===== config.mk =====
export PLATFORM = ihp-sg13g2
export DESIGN_NAME = seg7_scan_mux_flat
export DESIGN_NICKNAME = d
export VERILOG_FILES = /design/src/rtl/seg7_scan_mux_if.sv /design/src/rtl/seg7_scan_mux.sv /design/src/flat_wrapper.sv
export SDC_FILE = /design/constraint.sdc
export NUM_CORES = 1
export LEC_CHECK = 0
export ABC_AREA = 1
export BUFFER_PORTS_ARGS = -buffer_cell sg13g2_buf_2
export CAP_MARGIN = 20
export CELL_PAD_IN_SITES_DETAIL_PLACEMENT = 1
export CELL_PAD_IN_SITES_GLOBAL_PLACEMENT = 2
export CORE_MARGIN = 20
export CORE_UTILIZATION = 40
export CTS_CLUSTER_DIAMETER = 150
export DETAILED_ROUTE_END_ITERATION = 6
export GPL_TIMING_DRIVEN = 0
export PLACE_DENSITY_LB_ADDON = 0.1
export SYNTH_ARGS = -nofsm -noshare
export SYNTH_HDL_FRONTEND = slang
export SYNTH_SLANG_ARGS = --single-unit
export TNS_END_PERCENT = 1

===== constraint.sdc =====
create_clock -name clk -period 3.9 [get_ports clk]
set_input_delay 0.78 -clock clk [delete_from_list [all_inputs] [get_ports clk]]
set_output_delay 0.78 -clock clk [all_outputs]
set_load 0.05 [all_outputs]

===== src/rtl/seg7_scan_mux_if.sv =====
// seg7_scan_mux_if: load-side bus of seg7_scan_mux (new digits in, pending flag back)
interface seg7_scan_mux_if #(
    parameter int NUM_DIGITS = 4
);
    logic                    load;
    logic [4*NUM_DIGITS-1:0] data_in;
    logic [NUM_DIGITS-1:0]   blank_in;
    logic                    pending;

    modport master (output load, data_in, blank_in, input pending);
    modport slave  (input load, data_in, blank_in, output pending);
endinterface


===== src/rtl/seg7_scan_mux.sv =====
// seg7_scan_mux: multi-digit 7-segment scanner with frame-aligned double buffering; LEADING_ZERO_BLANK_EN adds leading-zero suppression
module seg7_scan_mux #(
    parameter int NUM_DIGITS    = 4,
    parameter int REFRESH_DIV   = 100000,
    parameter int AN_ACTIVE_LOW = 1
) (
    input  logic                                        clk,
    input  logic                                        rst,
    seg7_scan_mux_if.slave                              bus,
    output logic [6:0]                                  seg,
    output logic [NUM_DIGITS-1:0]                       an,
    output logic [(NUM_DIGITS > 1 ? $clog2(NUM_DIGITS) : 1)-1:0] digit_idx,
    output logic                                        frame_done
);
    localparam int DW = NUM_DIGITS > 1 ? $clog2(NUM_DIGITS) : 1;
    localparam int CW = REFRESH_DIV > 1 ? $clog2(REFRESH_DIV) : 1;
    localparam logic [NUM_DIGITS-1:0] AN_OFF = AN_ACTIVE_LOW != 0 ? {NUM_DIGITS{1'b1}} : '0;

    logic [CW-1:0]           div_cnt;
    logic [4*NUM_DIGITS-1:0] pend_data, disp_data;
    logic [NUM_DIGITS-1:0]   pend_blank, disp_blank, auto_blank, onehot;
    logic                    tick, wrap, blanked;
    logic [3:0]              nibble;
    logic [6:0]              hex_seg;

    assign tick    = div_cnt == CW'(REFRESH_DIV - 1);
    assign wrap    = tick && digit_idx == DW'(NUM_DIGITS - 1);
    assign nibble  = disp_data[4*digit_idx +: 4];
    assign blanked = disp_blank[digit_idx] | auto_blank[digit_idx];
    assign onehot  = NUM_DIGITS'(1) << digit_idx;

    // Refresh divider and digit scanner; frame_done is registered alongside the wrap to digit 0
    always_ff @(posedge clk) begin
        if (rst) begin
            div_cnt    <= '0;
            digit_idx  <= '0;
            frame_done <= 1'b0;
        end else begin
            div_cnt    <= tick ? '0 : div_cnt + 1'b1;
            digit_idx  <= tick ? (wrap ? '0 : digit_idx + 1'b1) : digit_idx;
            frame_done <= wrap;
        end
    end

    // Double buffer: loads land in the pending regs, which move to the display only on a frame wrap
    always_ff @(posedge clk) begin
        if (rst) begin
            pend_data   <= '0;
            pend_blank  <= '0;
            bus.pending <= 1'b0;
            disp_data   <= '0;
            disp_blank  <= '1;
        end else begin
            if (wrap && bus.pending) begin
                disp_data  <= pend_data;
                disp_blank <= pend_blank;
            end
            if (bus.load) begin
                pend_data  <= bus.data_in;
                pend_blank <= bus.blank_in;
            end
            bus.pending <= bus.load || (bus.pending && !wrap);
        end
    end

`ifdef LEADING_ZERO_BLANK_EN
    logic zero_above;

    // Blank digit k>0 when it and every more-significant nibble are zero; digit 0 always shows
    always_comb begin
        zero_above = 1'b1;
        auto_blank = '0;
        for (int k = NUM_DIGITS - 1; k > 0; k--) begin
            zero_above    = zero_above && disp_data[4*k +: 4] == 4'd0;
            auto_blank[k] = zero_above;
        end
    end
`else
    assign auto_blank = '0;
`endif

    // Hex nibble to active-low {g,f,e,d,c,b,a}
    always_comb begin
        case (nibble)
            4'h0: hex_seg = 7'b1000000;
            4'h1: hex_seg = 7'b1111001;
            4'h2: hex_seg = 7'b0100100;
            4'h3: hex_seg = 7'b0110000;
            4'h4: hex_seg = 7'b0011001;
            4'h5: hex_seg = 7'b0010010;
            4'h6: hex_seg = 7'b0000010;
            4'h7: hex_seg = 7'b1111000;
            4'h8: hex_seg = 7'b0000000;
            4'h9: hex_seg = 7'b0010000;
            4'hA: hex_seg = 7'b0001000;
            4'hB: hex_seg = 7'b0000011;
            4'hC: hex_seg = 7'b1000110;
            4'hD: hex_seg = 7'b0100001;
            4'hE: hex_seg = 7'b0000110;
            default: hex_seg = 7'b0001110;
        endcase
    end

    // Registered pin stage: one cycle behind digit_idx so segments and anode switch together
    always_ff @(posedge clk) begin
        if (rst) begin
            seg <= 7'h7F;
            an  <= AN_OFF;
        end else begin
            seg <= blanked ? 7'h7F : hex_seg;
            an  <= AN_ACTIVE_LOW != 0 ? ~onehot : onehot;
        end
    end
endmodule


===== src/flat_wrapper.sv =====
// flat-port wrapper written by rule: the top's interface ports become plain ports
module seg7_scan_mux_flat 
#(
    parameter int NUM_DIGITS    = 4,
    parameter int REFRESH_DIV   = 100000,
    parameter int AN_ACTIVE_LOW = 1
)
  (clk, rst, seg, an, digit_idx, frame_done, bus_load, bus_data_in, bus_blank_in, bus_pending);
  seg7_scan_mux_if #(.NUM_DIGITS(NUM_DIGITS)) bus_i ();
  input  logic clk;
  input  logic rst;
  output logic [6:0] seg;
  output logic [NUM_DIGITS-1:0] an;
  output logic [(NUM_DIGITS > 1 ? $clog2(NUM_DIGITS) : 1)-1:0] digit_idx;
  output logic frame_done;
  input wire logic [$bits(bus_i.load)-1:0] bus_load;
  input wire logic [$bits(bus_i.data_in)-1:0] bus_data_in;
  input wire logic [$bits(bus_i.blank_in)-1:0] bus_blank_in;
  output wire logic [$bits(bus_i.pending)-1:0] bus_pending;
  assign bus_i.load = bus_load;
  assign bus_i.data_in = bus_data_in;
  assign bus_i.blank_in = bus_blank_in;
  assign bus_pending = bus_i.pending;
  seg7_scan_mux #(.NUM_DIGITS(NUM_DIGITS), .REFRESH_DIV(REFRESH_DIV), .AN_ACTIVE_LOW(AN_ACTIVE_LOW)) u_core (.clk(clk), .rst(rst), .bus(bus_i), .seg(seg), .an(an), .digit_idx(digit_idx), .frame_done(frame_done));
endmodule

=== Word level (Yosys, flattened, before mapping) ===
Memories as Yosys holds them, arrays and structs flattened. A register that Yosys moved wholly into a read port is not among the register bits.
Index checks and enable logic that the tools add are counted.

* Register bits: 65
* ROM bits: 112
* Output and inout port bits: 15
* Logic and storage cells: 31
* Memories: 1

* Add/subtract/negate cells: 2
* Order comparisons: 1
* Equal/unequal tests: 2
* Shift operators: 2
* Muxes and demuxes: 5
* Bitwise gates (word level): 2
* Reduce and logical (&&, ||, !) cells: 7

{| class="wikitable"
|+ Memories
! memory !! depth !! bits a word !! read ports !! clocked after memory_dff !! write ports !! line !! source
|-
| (no name shown) || 16 || 7 || 1 || 1 || 0 || seg7_scan_mux.sv:84 || <nowiki>case (nibble)</nowiki>
|}

{| class="wikitable"
|+ Operator list
! cell !! count
|-
| $add A17 B1 Y17 const B || 1
|-
| $eq A17 B17 Y1 const B || 1
|-
| $shiftx A16 B5 Y4 || 1
|-
| $bmux W1 S2 || 2
|-
| $not A4 Y4 || 1
|-
| $reduce_or A2 Y1 || 2
|-
| $shl A1 B2 Y4 const A || 1
|-
| $logic_and A1 B1 Y1 || 3
|-
| $lt A2 B3 Y1 const B || 1
|-
| $add A2 B1 Y2 const B || 1
|-
| $eq A2 B2 Y1 const B || 1
|-
| $mux W1 || 2
|-
| $mux W2 || 1
|-
| $logic_not A1 Y1 || 1
|-
| $logic_or A1 B1 Y1 || 1
|-
| $or A1 B1 Y1 || 1
|}

=== Depth between registers and ports, before layout ===
Gate-level depths: netlist of the first run.

* Depth in word-level cells: 5
* Gate-level depth with buffers: 12
* Gate-level depth less buffers: 10

=== Worst setup path before layout of the first run ===
OpenSTA, ideal clock, no wires.

* Path kind: in2reg
* From: input rst
* To: register u_core.div_cnt[10]
* Library setup time: 129 ps
* Arrival: 1,369 ps
* Data required time: 3,771 ps
* Slack: 2,402 ps
* Cell stages on the path: 5
* Path through: buf_1 -> inv_1 -> nand2_1 -> buf_1 -> nor3_1

* Longest elaborated chain between the ends: 1

{| class="wikitable"
|+ Ends and longest elaborated chain
! element !! line !! source
|-
| start, declared || flat_wrapper.sv:11 || <nowiki>input logic rst;</nowiki>
|-
| $reduce_or A2 Y1 (no line) || -- ||
|-
| end signal, assigned || seg7_scan_mux.sv:39 || <nowiki>div_cnt <= tick ? '0 : div_cnt + 1'b1;</nowiki>
|-
| end, declared || seg7_scan_mux.sv:19 || <nowiki>logic [CW-1:0] div_cnt;</nowiki>
|}

Every way passes these cells.
A chain may end at the register's enable or synchronous reset.

=== Worst setup path in the final report of the first run ===
* From: register u_core.div_cnt[0]
* To: register u_core.disp_data[8]

* Longest elaborated chain between the ends: 3

{| class="wikitable"
|+ Ends and longest elaborated chain
! element !! line !! source
|-
| $eq A17 B17 Y1 || seg7_scan_mux.sv:26 || <nowiki>assign tick = div_cnt == CW'(REFRESH_DIV - 1);</nowiki>
|-
| $logic_and A1 B1 Y1 || seg7_scan_mux.sv:27 || <nowiki>assign wrap = tick && digit_idx == DW'(NUM_DIGITS - 1);</nowiki>
|-
| $logic_and A1 B1 Y1 || seg7_scan_mux.sv:54 || <nowiki>if (wrap && bus.pending) begin</nowiki>
|-
| end signal, assigned || seg7_scan_mux.sv:55 || <nowiki>disp_data <= pend_data;</nowiki>
|-
| end, declared || seg7_scan_mux.sv:20 || <nowiki>logic [4*NUM_DIGITS-1:0] pend_data, disp_data;</nowiki>
|}

Every way passes these cells.

==> results by group, run 1 <==
Run status
  • Status: finished with violations
  • Failing checks: max-fanout violations

Drt
  • Final ANT Viol Nets: 0
  • First-pass iteration count of the detailed router: 2
  • DRT Wirelength: 10800 µm
  • Drt wl/cell: about 22 µm
  • DR vias: ~2600
  • DR iter-0 viols: 80
  • Vias/cell: between 5 and 6
  • DRC violations left: 0

Logic synthesis
  • Ys Warns: 1
  • Sequential area share after synthesis: 59.7%
  • Post-Syn Area: just under 6000 µm²
  • Top cells by area, synth: dfrbpq_1 (60%), o21ai_1 (7.2%), a21oi_1 (6.6%), inv_1 (4.9%), nor2_1 (4.5%)
  • Largest area contributor in the netlist: dfrbpq_1
  • #FFs+latches synth: 72
  • Gate Count Post-Synth: ~360
  • Netlist cell types: 26
  • Avg Synthesized Cell Area: between 15 and 20 µm²
  • Post-synth top area share: approximately 60%

Final layout
  • Share of cells above drive strength 1: between 10 and 15%
  • Final nets: around 520
  • Antenna cell count: 0
  • # fillers: ~990
  • Synthesis-to-layout area growth: 23.2%
  • Commonest cells after routing, fill and taps aside: dfrbpq_1 (72), tiehi (72), inv_1 (61)

CTS
  • TritonCTS clock tree: done
  • Clock transition at path regs: around 0.030 ns
  • Post_cts resized: 0
  • H-Tree Depth: 4
  • CTS root buf: buf_4
  • CTS buffer count: 17
  • CTS Hold Bufs: 0
  • CTS Buffer Depth: 2
  • Clk sinks: just over 70
  • Worst skew pair latency: between 0.3 and 0.4 ns
  • Post-CTS setup buffers: 0

Worst hold path
  • Hold_sp: u_core.div_cnt[0]
  • Hold Crit Endpoint: u_core.div_cnt[0]
  • Hold Path Stages: 1
  • Hold Crit Class: reg -> reg

Timing
  • Max-fanout violation count: 1
  • Final setup fails: 0
  • Pins Over Slew Limit: 0
  • Unrepaired setup endpoints after global routing: false
  • Max Clk Rate: a little over 500 MHz
  • Slew HR: between 80% and 90%
  • Final min period: 1.94 ns
  • Clk_skew: between 0.002 and 0.003 ns
  • Final Hold Vio Count: 0
  • Worst-margin pin slew: approximately 0.33 ns
  • Setup TNS: 0 ns
  • Tcrit/Tclk final: between 40% and 50%

Run
  • Max-Cap Viols: 0

Power and ir drop
  • Gate power share: under 10%
  • Switching share of power: around 15%
  • P_sw: around 0.24 mW
  • Lkg Pwr: approximately 420 nW
  • Sequential share of power: approximately 64%
  • Internal: around 1.3 mW
  • Power per cell area: 215 nW/µm²
  • VDD IR max: about 0.0029 V
  • Final Power: between 1.5 and 2 mW
  • Clock Power Share: 33.0%

Worst setup path
  • Reg2Reg Depth: 14
  • Crit Reg-Reg Startpoint: u_core.div_cnt[0]
  • Critical path type: reg -> reg
  • Worst reg2reg path endpoint: u_core.disp_data[8]
  • Crit-path max FO: 8
  • CP required: 4.11 ns
  • Data arrival, critical path: about 2.1 ns
  • R2R setup slack: between 1.5 and 2 ns
  • Worst setup SP type: register
  • Critical Path Sink Type: register

Floorplanning
  • Die width: roughly 160 µm
  • Die H: 161 µm
  • # rows: 31
  • Die ar.: 26100 µm²
  • Core area: between 10000 and 15000 µm²
  • I/O Pins: 38
  • # Taps: 0
  • Initial Utilization: 41.7%

Global routing
  • Initial antenna violation count: 0
  • Vias in the first global route: about 2800
  • Gr ovfl total: 0
  • Metal2 Usage GRT: around 15%
  • GRT busiest layer: Metal2
  • Total GRT Usage: roughly 6.0%
  • GR Layer Usage Metal3: 9.66%
  • Largest net degree at the start of global routing: 17
  • First-pass GRT wire length: between 15000 and 20000 µm
  • GR Util Metal4: less than 1%

Place
  • I/O Buffers: 35
  • Placer Congestion: 0.493
  • Detail Placement HPWL: between 8000 and 9000 µm
[sequential cells by signal, summed over array words and instances, names as in the netlist]
name,cells
u_core.div_cnt,17
u_core.disp_data,16
u_core.pend_data,16
u_core.seg,7
u_core.an,4
u_core.disp_blank,4
u_core.pend_blank,4
u_core.digit_idx,2
u_core.bus.pending,1
u_core.frame_done,1
[critical path, stage by stage (launching register included)]
cell and delay (ns):
dfrbpq_1 0.20, nand2_2 0.07, nor3_2 0.13, nand2_1 0.09, inv_2 0.07, nand3b_1 0.21
nor2_2 0.10, nand2_1 0.11, nor2b_2 0.08, buf_8 0.08, buf_1 0.19, buf_8 0.13
buf_1 0.17, o21ai_1 0.10, a21oi_1 0.08
[cell usage after synthesis]
master    number
inv_2          1
nor3_1        16
and2_1         1
nor3_2         4
nand3b_1       3
buf_8          3
inv_1         53
nand2_1       27
nand2_2        4
and3_1         2
tiehi          1
nor2_1        37
nor2b_2        2
buf_2          1
buf_1         12
o21ai_1       47
nand2b_1       2
nor2_2         2
a221oi_1       1
nand4_1        6
nor4_1         1
nand3_1        7
dfrbpq_1      72
a21oi_1       43
xnor2_1        1
a22oi_1        6
[layer usage]
metal   up-vias  routed length (µm)  share of wire, %
Metal1     1442                   -                 -
Metal2     1104                5970                55
Metal3        4                4800                44
Metal4        0                  28              0.26
Metal5        -                   0                 0
[through the flow]
stage	worst slack [ns]	utilization (%)	hold slack, ns	area, µm²	cells
CTS	1.93	51.3	0.287	7270	500
global route	1.76	51.3	0.305	7270	500
detailed placement	1.94	48.2	0.274	6840	475
global placement	2.11	47.5	0.272	6740	461
floorplan	2.40	-	0.258	6420	426
finish	1.96	51.3	0.281	7270	500
[worst max-delay path by stage]
| stage | startpoint | endpoint | slack (ns) |
|---|---|---|---|
| 4_1_cts | u_core.div_cnt[0] | u_core.disp_data[8] | 1.93 |
| 2_1_floorplan | rst | u_core.div_cnt[10] | 2.40 |
| 3_3_place_gp | rst | u_core.div_cnt[9] | 2.11 |
| 5_1_grt | u_core.div_cnt[0] | u_core.disp_data[8] | 1.76 |
| 6_report | u_core.div_cnt[0] | u_core.disp_data[8] | 1.96 |
| 3_5_place_dp | rst | u_core.div_cnt[12] | 1.94 |
[power groups by stage]
stage | sequential, mW | combinational (mW) | clock (mW)
6_report | 0.999 | 0.0497 | 0.517
5_1_grt | 0.999 | 0.0577 | 0.561
4_1_cts | 0.999 | 0.0498 | 0.530
3_5_place_dp | 1.01 | 0.0497 | 0
3_3_place_gp | 1.01 | 0.0452 | 0
2_1_floorplan | 1.01 | 0.0280 | 0
[cell type report]
type	instances	area, µm²	share of cell area, %
sequential	72	3530	48.5
timing repair buffer	49	419	5.76
multi-input combinational	212	1910	26.2
clock inverter	8	43.5	0.599
clock buffer	17	392	5.39
tie	72	523	7.18
buffer	16	167	2.29
inverter	54	296	4.07
[logic make-up (layout without fill, tap and decap cells)]
logic type | after synthesis | count (layout) | synth area share [%]
simple gates | 114 | 114 | 16.9
xor+xnor | 1 | 1 | 0.246
compound gates | 97 | 97 | 15.2
flops | 72 | 72 | 59.7
other cells | 1 | 72 | 0.123
buf+inv | 70 | 144 | 7.84
Power figures use the tool's default switching activity.
==> inputs of run 2 (changes only) <==
--- a/config.mk
+++ b/config.mk
@@ -11,7 +11,7 @@
 export CELL_PAD_IN_SITES_DETAIL_PLACEMENT = 1
 export CELL_PAD_IN_SITES_GLOBAL_PLACEMENT = 2
 export CORE_MARGIN = 20
-export CORE_UTILIZATION = 40
+export CORE_UTILIZATION = 35
 export CTS_CLUSTER_DIAMETER = 150
 export DETAILED_ROUTE_END_ITERATION = 6
 export GPL_TIMING_DRIVEN = 0
==> constraint.sdc (replaced) <==
create_clock -name clk -period 1.6 [get_ports clk]
set_input_delay 0.32 -clock clk [delete_from_list [all_inputs] [get_ports clk]]
set_output_delay 0.32 -clock clk [all_outputs]
set_load 0.05 [all_outputs]
==> run 2 against run 1 <==
The run still ends with max-fanout violations unresolved. Highest routed layer unchanged. Sequential cell count is the same. First-iteration DRC count decreased by 11%. Die area rose by 11%. Setup slack got worse by 1.9 ns. Clock skew increased by 0.0063 ns. Critical path depth increased by 1. Routed wire length increased by 5.1%. Via count grew 0.86%. Clock power increased by 140%. Sequential power is 140% higher. Sequential share of layout area down 0.91 points.
==> results by group, run 2 (same netlist as run 1, synthesis figures left out) <==
Final layout
  • Synthesis-to-layout area growth: 25.7%
  • Final core utilization: a little under half
  • Top reg by flops: u_core.div_cnt
  • Max reg flops: 17
  • Commonest cells after routing, fill and taps aside: tiehi (72), dfrbpq_1 (70), inv_1 (59)
  • Biggest regs: u_core.div_cnt x17, u_core.disp_data x16, u_core.pend_data x16
  • Most common cell after layout, fill and taps aside: tiehi
  • Layout Cells excl Fill: 510
  • Antenna cell count: 0
  • Final nets: between 500 and 600
  • Share of cells above drive strength 1: approximately 17%
  • Post-route cell area: between 7000 and 8000 µm²

Worst setup path
  • Worst reg2reg path endpoint: u_core.disp_data[10]
  • CP Launch Point: u_core.div_cnt[0]
  • CP required: roughly 1.8 ns
  • Data arrival, critical path: 1.76 ns
  • Crit-path max FO: 8
  • Critical path type: reg -> reg
  • Worst setup endpoint: u_core.disp_data[10]
  • Crit Reg-Reg Startpoint: u_core.div_cnt[0]
  • Critical Path Sink Type: register
  • Worst setup SP type: register
  • R2R setup slack: between 0.05 and 0.06 ns
  • Reg2Reg Depth: 15

Drt
  • First-pass iteration count of the detailed router: 4
  • DR vias: around 2600
  • DR iter-0 viols: 71
  • Vias/cell: 5.04
  • DRC violations left: 0
  • DRT Wirelength: between 10000 and 15000 µm
  • Drt wl/cell: roughly 22 µm
  • Final ANT Viol Nets: 0

Global routing
  • First-pass GRT wire length: 18300 µm
  • Total GRT Usage: roughly 5.7%
  • Vias in the first global route: 2899
  • Initial antenna violation count: 0
  • Largest net degree at the start of global routing: 17
  • Gr ovfl total: 0

Place
  • I/O Buffers: 35
  • Post-Place Cells: between 400 and 500
  • Placer Congestion: ~0.5
  • Detail Placement HPWL: a little under 9000 µm
  • Placed cell areas: 6840 µm²
  • Dpl ws: -0.323 ns

Timing
  • Tcrit/Tclk final: a little over nine tenths
  • Max-fanout violation count: 1
  • Unrepaired setup endpoints after global routing: true
  • Final setup fails: 0
  • Pins Over Slew Limit: 0
  • Final min period: 1.55 ns
  • Final Hold Vio Count: 0
  • Clk_skew: ~0.009 ns
  • Worst-margin pin slew: just over 0.3 ns
  • Final setup margin: 0.0536 ns
  • Slew HR: between 80% and 90%
  • Fin Hold WS: 0.129 ns
  • Max Clk Rate: 647 MHz
  • Setup TNS: 0 ns

Run
  • Max-Cap Viols: 0

CTS
  • Clock transition at path regs: approximately 0.03 ns
  • Worst skew pair latency: roughly 0.34 ns
  • TritonCTS clock tree: done
  • Clk sinks: between 70 and 80
  • CTS buffer count: 17
  • CTS Buffer Depth: 2
  • H-Tree Depth: 4
  • CTS root buf: buf_4

Power and ir drop
  • Internal: between 3 and 4 mW
  • VDD IR max: 0.00357 V
  • Gate power share: around 3.2%
  • Sequential share of power: 63.9%
  • Clock Power Share: between 30% and 40%
  • P_sw: slightly below 0.6 mW
  • Final Power: roughly 3.8 mW
  • Switching share of power: between 15 and 20%
  • Power per cell area: 514 nW/µm²
  • Lkg Pwr: between 500 and 600 nW

Run status
  • Failing checks: max-fanout violations
  • Status: finished with violations

Floorplanning
  • # Taps: 0
  • Die ar.: slightly below 30000 µm²
  • # rows: 33
  • I/O Pins: 38
  • Core area: roughly 16000 µm²
  • Die H: between 150 and 200 µm
  • Initial Utilization: between 30 and 40%
  • Die width: ~170 µm

Worst hold path
  • Hold Crit Class: in -> reg
-- run 2: repair_timing --
item	CTS	global route
setup buffers	4	6
pin swaps	6	8
endpoints found under the setup margin	20	22
hold buffers	0	0
gates resized for setup	12	5
cloned	0	0
-- run 2: how the worst min path moves through the flow --
stage	depth (start not counted)	endpoint	slack, ns	startpoint
global placement	1	u_core.div_cnt[0]	0.27	u_core.div_cnt[0]
global route	2	u_core.div_cnt[3]	0.12	rst
floorplan	1	u_core.div_cnt[0]	0.26	u_core.div_cnt[0]
detailed placement	1	u_core.div_cnt[0]	0.28	u_core.div_cnt[0]
CTS	2	u_core.div_cnt[3]	0.11	rst
finish	2	u_core.div_cnt[3]	0.13	rst
-- run 2: area by class of cell --
| cell class | instances | area [µm²] |
|---|---|---|
| Fill cell | 1150 | 8750 |
| Sequential cell | 72 | 3530 |
| Multi-Input combinational cell | 212 | 1930 |
| Timing Repair Buffer | 59 | 537 |
| Tie cell | 72 | 523 |
| Clock buffer | 17 | 392 |
| Inverter | 54 | 299 |
| Buffer | 16 | 167 |
| Clock inverter | 8 | 43.5 |
-- run 2: per-layer routing --
layer / vias to the layer above / GRT usage (%) / wire length, µm
Metal5: - / 0 / 0
Metal4: 0 / 0 / 67
Metal3: 13 / 8.99 / 4990
Metal1: 1466 / - / -
Metal2: 1093 / 14.5 / 6300
-- run 2: power groups by stage --
stage / clock network (mW) / logic [mW] / registers (mW)
2_1_floorplan: 0 / 0.0683 / 2.46
3_3_place_gp: 0 / 0.112 / 2.46
3_5_place_dp: 0 / 0.122 / 2.46
4_1_cts: 1.30 / 0.123 / 2.44
5_1_grt: 1.37 / 0.144 / 2.44
6_report: 1.26 / 0.122 / 2.44
-- run 2: worst max-delay path, cell delays in order, from the launching register on --
cell and delay, ns:
dfrbpq_2 0.20, nand2_2 0.07, nor3_2 0.11, nand2_1 0.09, inv_2 0.07, nand3b_1 0.10
buf_4 0.10, nor2_2 0.07, nand2_2 0.06, nor2b_2 0.07, buf_8 0.08, buf_8 0.08
buf_8 0.07, buf_4 0.11, o21ai_1 0.07, a21oi_1 0.07
==> inputs of run 3 (changes only) <==
--- a/config.mk
+++ b/config.mk
@@ -8,14 +8,11 @@
 export ABC_AREA = 1
 export BUFFER_PORTS_ARGS = -buffer_cell sg13g2_buf_2
 export CAP_MARGIN = 20
-export CELL_PAD_IN_SITES_DETAIL_PLACEMENT = 1
-export CELL_PAD_IN_SITES_GLOBAL_PLACEMENT = 2
 export CORE_MARGIN = 20
-export CORE_UTILIZATION = 35
+export CORE_UTILIZATION = 40
 export CTS_CLUSTER_DIAMETER = 150
 export DETAILED_ROUTE_END_ITERATION = 6
 export GPL_TIMING_DRIVEN = 0
-export PLACE_DENSITY_LB_ADDON = 0.1
 export SYNTH_ARGS = -nofsm -noshare
 export SYNTH_HDL_FRONTEND = slang
 export SYNTH_SLANG_ARGS = --single-unit
==> run 3 against run 2 <==
Clock power is essentially flat. Sequential power is essentially flat. Critical path type unchanged. Largest power group unchanged. Fmax is 2.8% higher. Total power is essentially flat. First-iteration DRC count up 100%. The run still ends with max-fanout violations unresolved. Final cell count grew 1.2%. Clock skew decreased by 0.0026 ns. Via count increased by 5.5%. Final area up 0.37%. Utilization rose by 6.6 points.
==> results by group, run 3 (same netlist as run 1, synthesis figures left out) <==
CTS
  • TritonCTS clock tree: done
  • Clock transition at path regs: around 0.030 ns
  • Clk sinks: 72
  • CTS Buffer Depth: 2
  • Worst skew pair latency: around 0.33 ns
  • CTS Hold Bufs: 0
  • CTS root buf: buf_4
  • CTS buffer count: 17
  • H-Tree Depth: 4

Final layout
  • Synthesis-to-layout area growth: 26.2%
  • Final nets: 533
  • Commonest cells after routing, fill and taps aside: tiehi (72), dfrbpq_1 (69), inv_1 (58)
  • Max reg flops: 17
  • Top reg by flops: u_core.div_cnt
  • Most common cell after layout, fill and taps aside: tiehi
  • Share of cells above drive strength 1: about 16%
  • Biggest regs: u_core.div_cnt x17, u_core.disp_data x16, u_core.pend_data x16
  • Antenna cell count: 0

Run status
  • Failing checks: max-fanout violations
  • Status: finished with violations

Power and ir drop
  • Lkg Pwr: between 400 and 500 nW
  • Power per cell area: slightly above 500 nW/µm²
  • VDD IR max: 0.00876 V

Worst setup path
  • Crit-path leading delay family: simple AND/OR/NAND/NOR gates
  • Data arrival, critical path: ~1.7 ns
  • R2R setup slack: approximately 0.096 ns
  • Critical Path Sink Type: register
  • Crit-path max FO: 4
  • CP peak stage delay: about 0.19 ns
  • Critical path buffers and inverters: 2
  • Critical path type: reg -> reg
  • CP required: roughly 1.8 ns
  • Critical path's slowest cell: dfrbpq_1
  • CP dominant cell by count: nor3_2
  • Crit-path cells: nand2_2 > nor3_2 > buf_1 > nand4_1 > buf_2 > nor3_2 > nand4_1 > nor3_2 > nand2_2 > nand2b_1 > nor2b_2
  • Worst setup SP type: register

Run
  • Max-Cap Viols: 0

Timing
  • Tcrit/Tclk final: a little over nine tenths
  • Final setup margin: ~0.096 ns
  • Final Hold Vio Count: 0
  • Max-fanout violation count: 1
  • Slew HR: just under 90%
  • Final min period: 1.50 ns
  • Max Clk Rate: between 600 and 700 MHz
  • Pins Over Slew Limit: 0
  • Unrepaired setup endpoints after global routing: true
  • Final setup fails: 0
  • Worst-margin pin slew: approximately 0.31 ns
  • Clk_skew: 0.00663 ns
  • Setup TNS: 0 ns

Worst hold path
  • Hold Crit Class: in -> reg

Global routing
  • GR Util Metal4: 0%
  • Largest net degree at the start of global routing: 17
  • Vias in the first global route: between 2000 and 3000
  • Metal2 Usage GRT: 13.8%
  • Initial antenna violation count: 0
  • Gr ovfl total: 0
  • Total GRT Usage: 5.75%
  • First-pass GRT wire length: around 17000 µm
  • GR Layer Usage Metal3: approximately a tenth
  • GRT busiest layer: Metal2

Place
  • Detail Placement HPWL: 7790 µm
  • I/O Buffers: 35
  • Placer Congestion: between 0.4 and 0.5
  • Dpl ws: -0.288 ns

Floorplanning
  • Die width: between 150 and 200 µm
  • Core area: 14200 µm²
  • # rows: 31
  • Initial Utilization: 41.7%
  • # Taps: 0
  • Die H: about 160 µm
  • I/O Pins: 38
  • Die ar.: 26100 µm²

Drt
  • Wl on Metal2: roughly 5300 µm
  • DR vias: between 2000 and 3000
  • Vias/cell: 5.26
  • DRT Wirelength: approximately 10000 µm
  • Drt wl/cell: 20.1 µm
  • DR WL Metal4: 200 µm
  • Metal3 Wirelength: about 4800 µm
  • First-pass iteration count of the detailed router: 4
  • DRC violations left: 0
  • Final ANT Viol Nets: 0
  • DR iter-0 viols: 145
[run 3: power breakdown]
part           internal [mW]  switching (mW)
clock network          0.768           0.487
registers               2.43         0.00931
logic                 0.0374          0.0837
[run 3: worst paths after layout]
path | startpoint | depth (start not counted) | endpoint
worst max-delay path | u_core.div_cnt[1] | 11 | u_core.div_cnt[16]
worst min-delay path | rst | 2 | u_core.div_cnt[3]
worst max register to register | u_core.div_cnt[1] | 11 | u_core.div_cnt[16]
worst min register to register | u_core.div_cnt[0] | 1 | u_core.div_cnt[0]
[run 3: layout make-up]
class	count	area (µm²)
Buffer	15	143
Inverter	54	301
Clock inverter	8	43.5
Multi-Input combinational cell	212	1930
Fill cell	829	6730
Sequential cell	72	3530
Tie cell	72	523
Clock buffer	17	392
Timing Repair Buffer	66	586
[run 3: stage by stage]
step           total power, mW  cells  cell area [µm²]  hold WS (ns)  util (%)
4_1_cts                   3.84    513             7390         0.118      52.1
6_report                  3.81    516             7450         0.130      52.5
3_5_place_dp              2.58    475             6840         0.282      48.2
2_1_floorplan             2.53    426             6420         0.258         -
5_1_grt                   3.93    516             7450         0.112      52.5
3_3_place_gp              2.57    461             6740         0.272      47.5
[run 3: routing by layer]
metal   up-vias  part of all wire [%]
Metal3       46                    46
Metal5        -                     0
Metal4        0                   1.9
Metal1     1468                     -
Metal2     1199                    52
[run 3: what timing repair did]
item | CTS | global route
setup buffers | 13 | 9
cloned | 0 | 0
gates resized for setup | 7 | 11
pin swaps | 1 | 6
endpoints found under the setup margin | 20 | 24
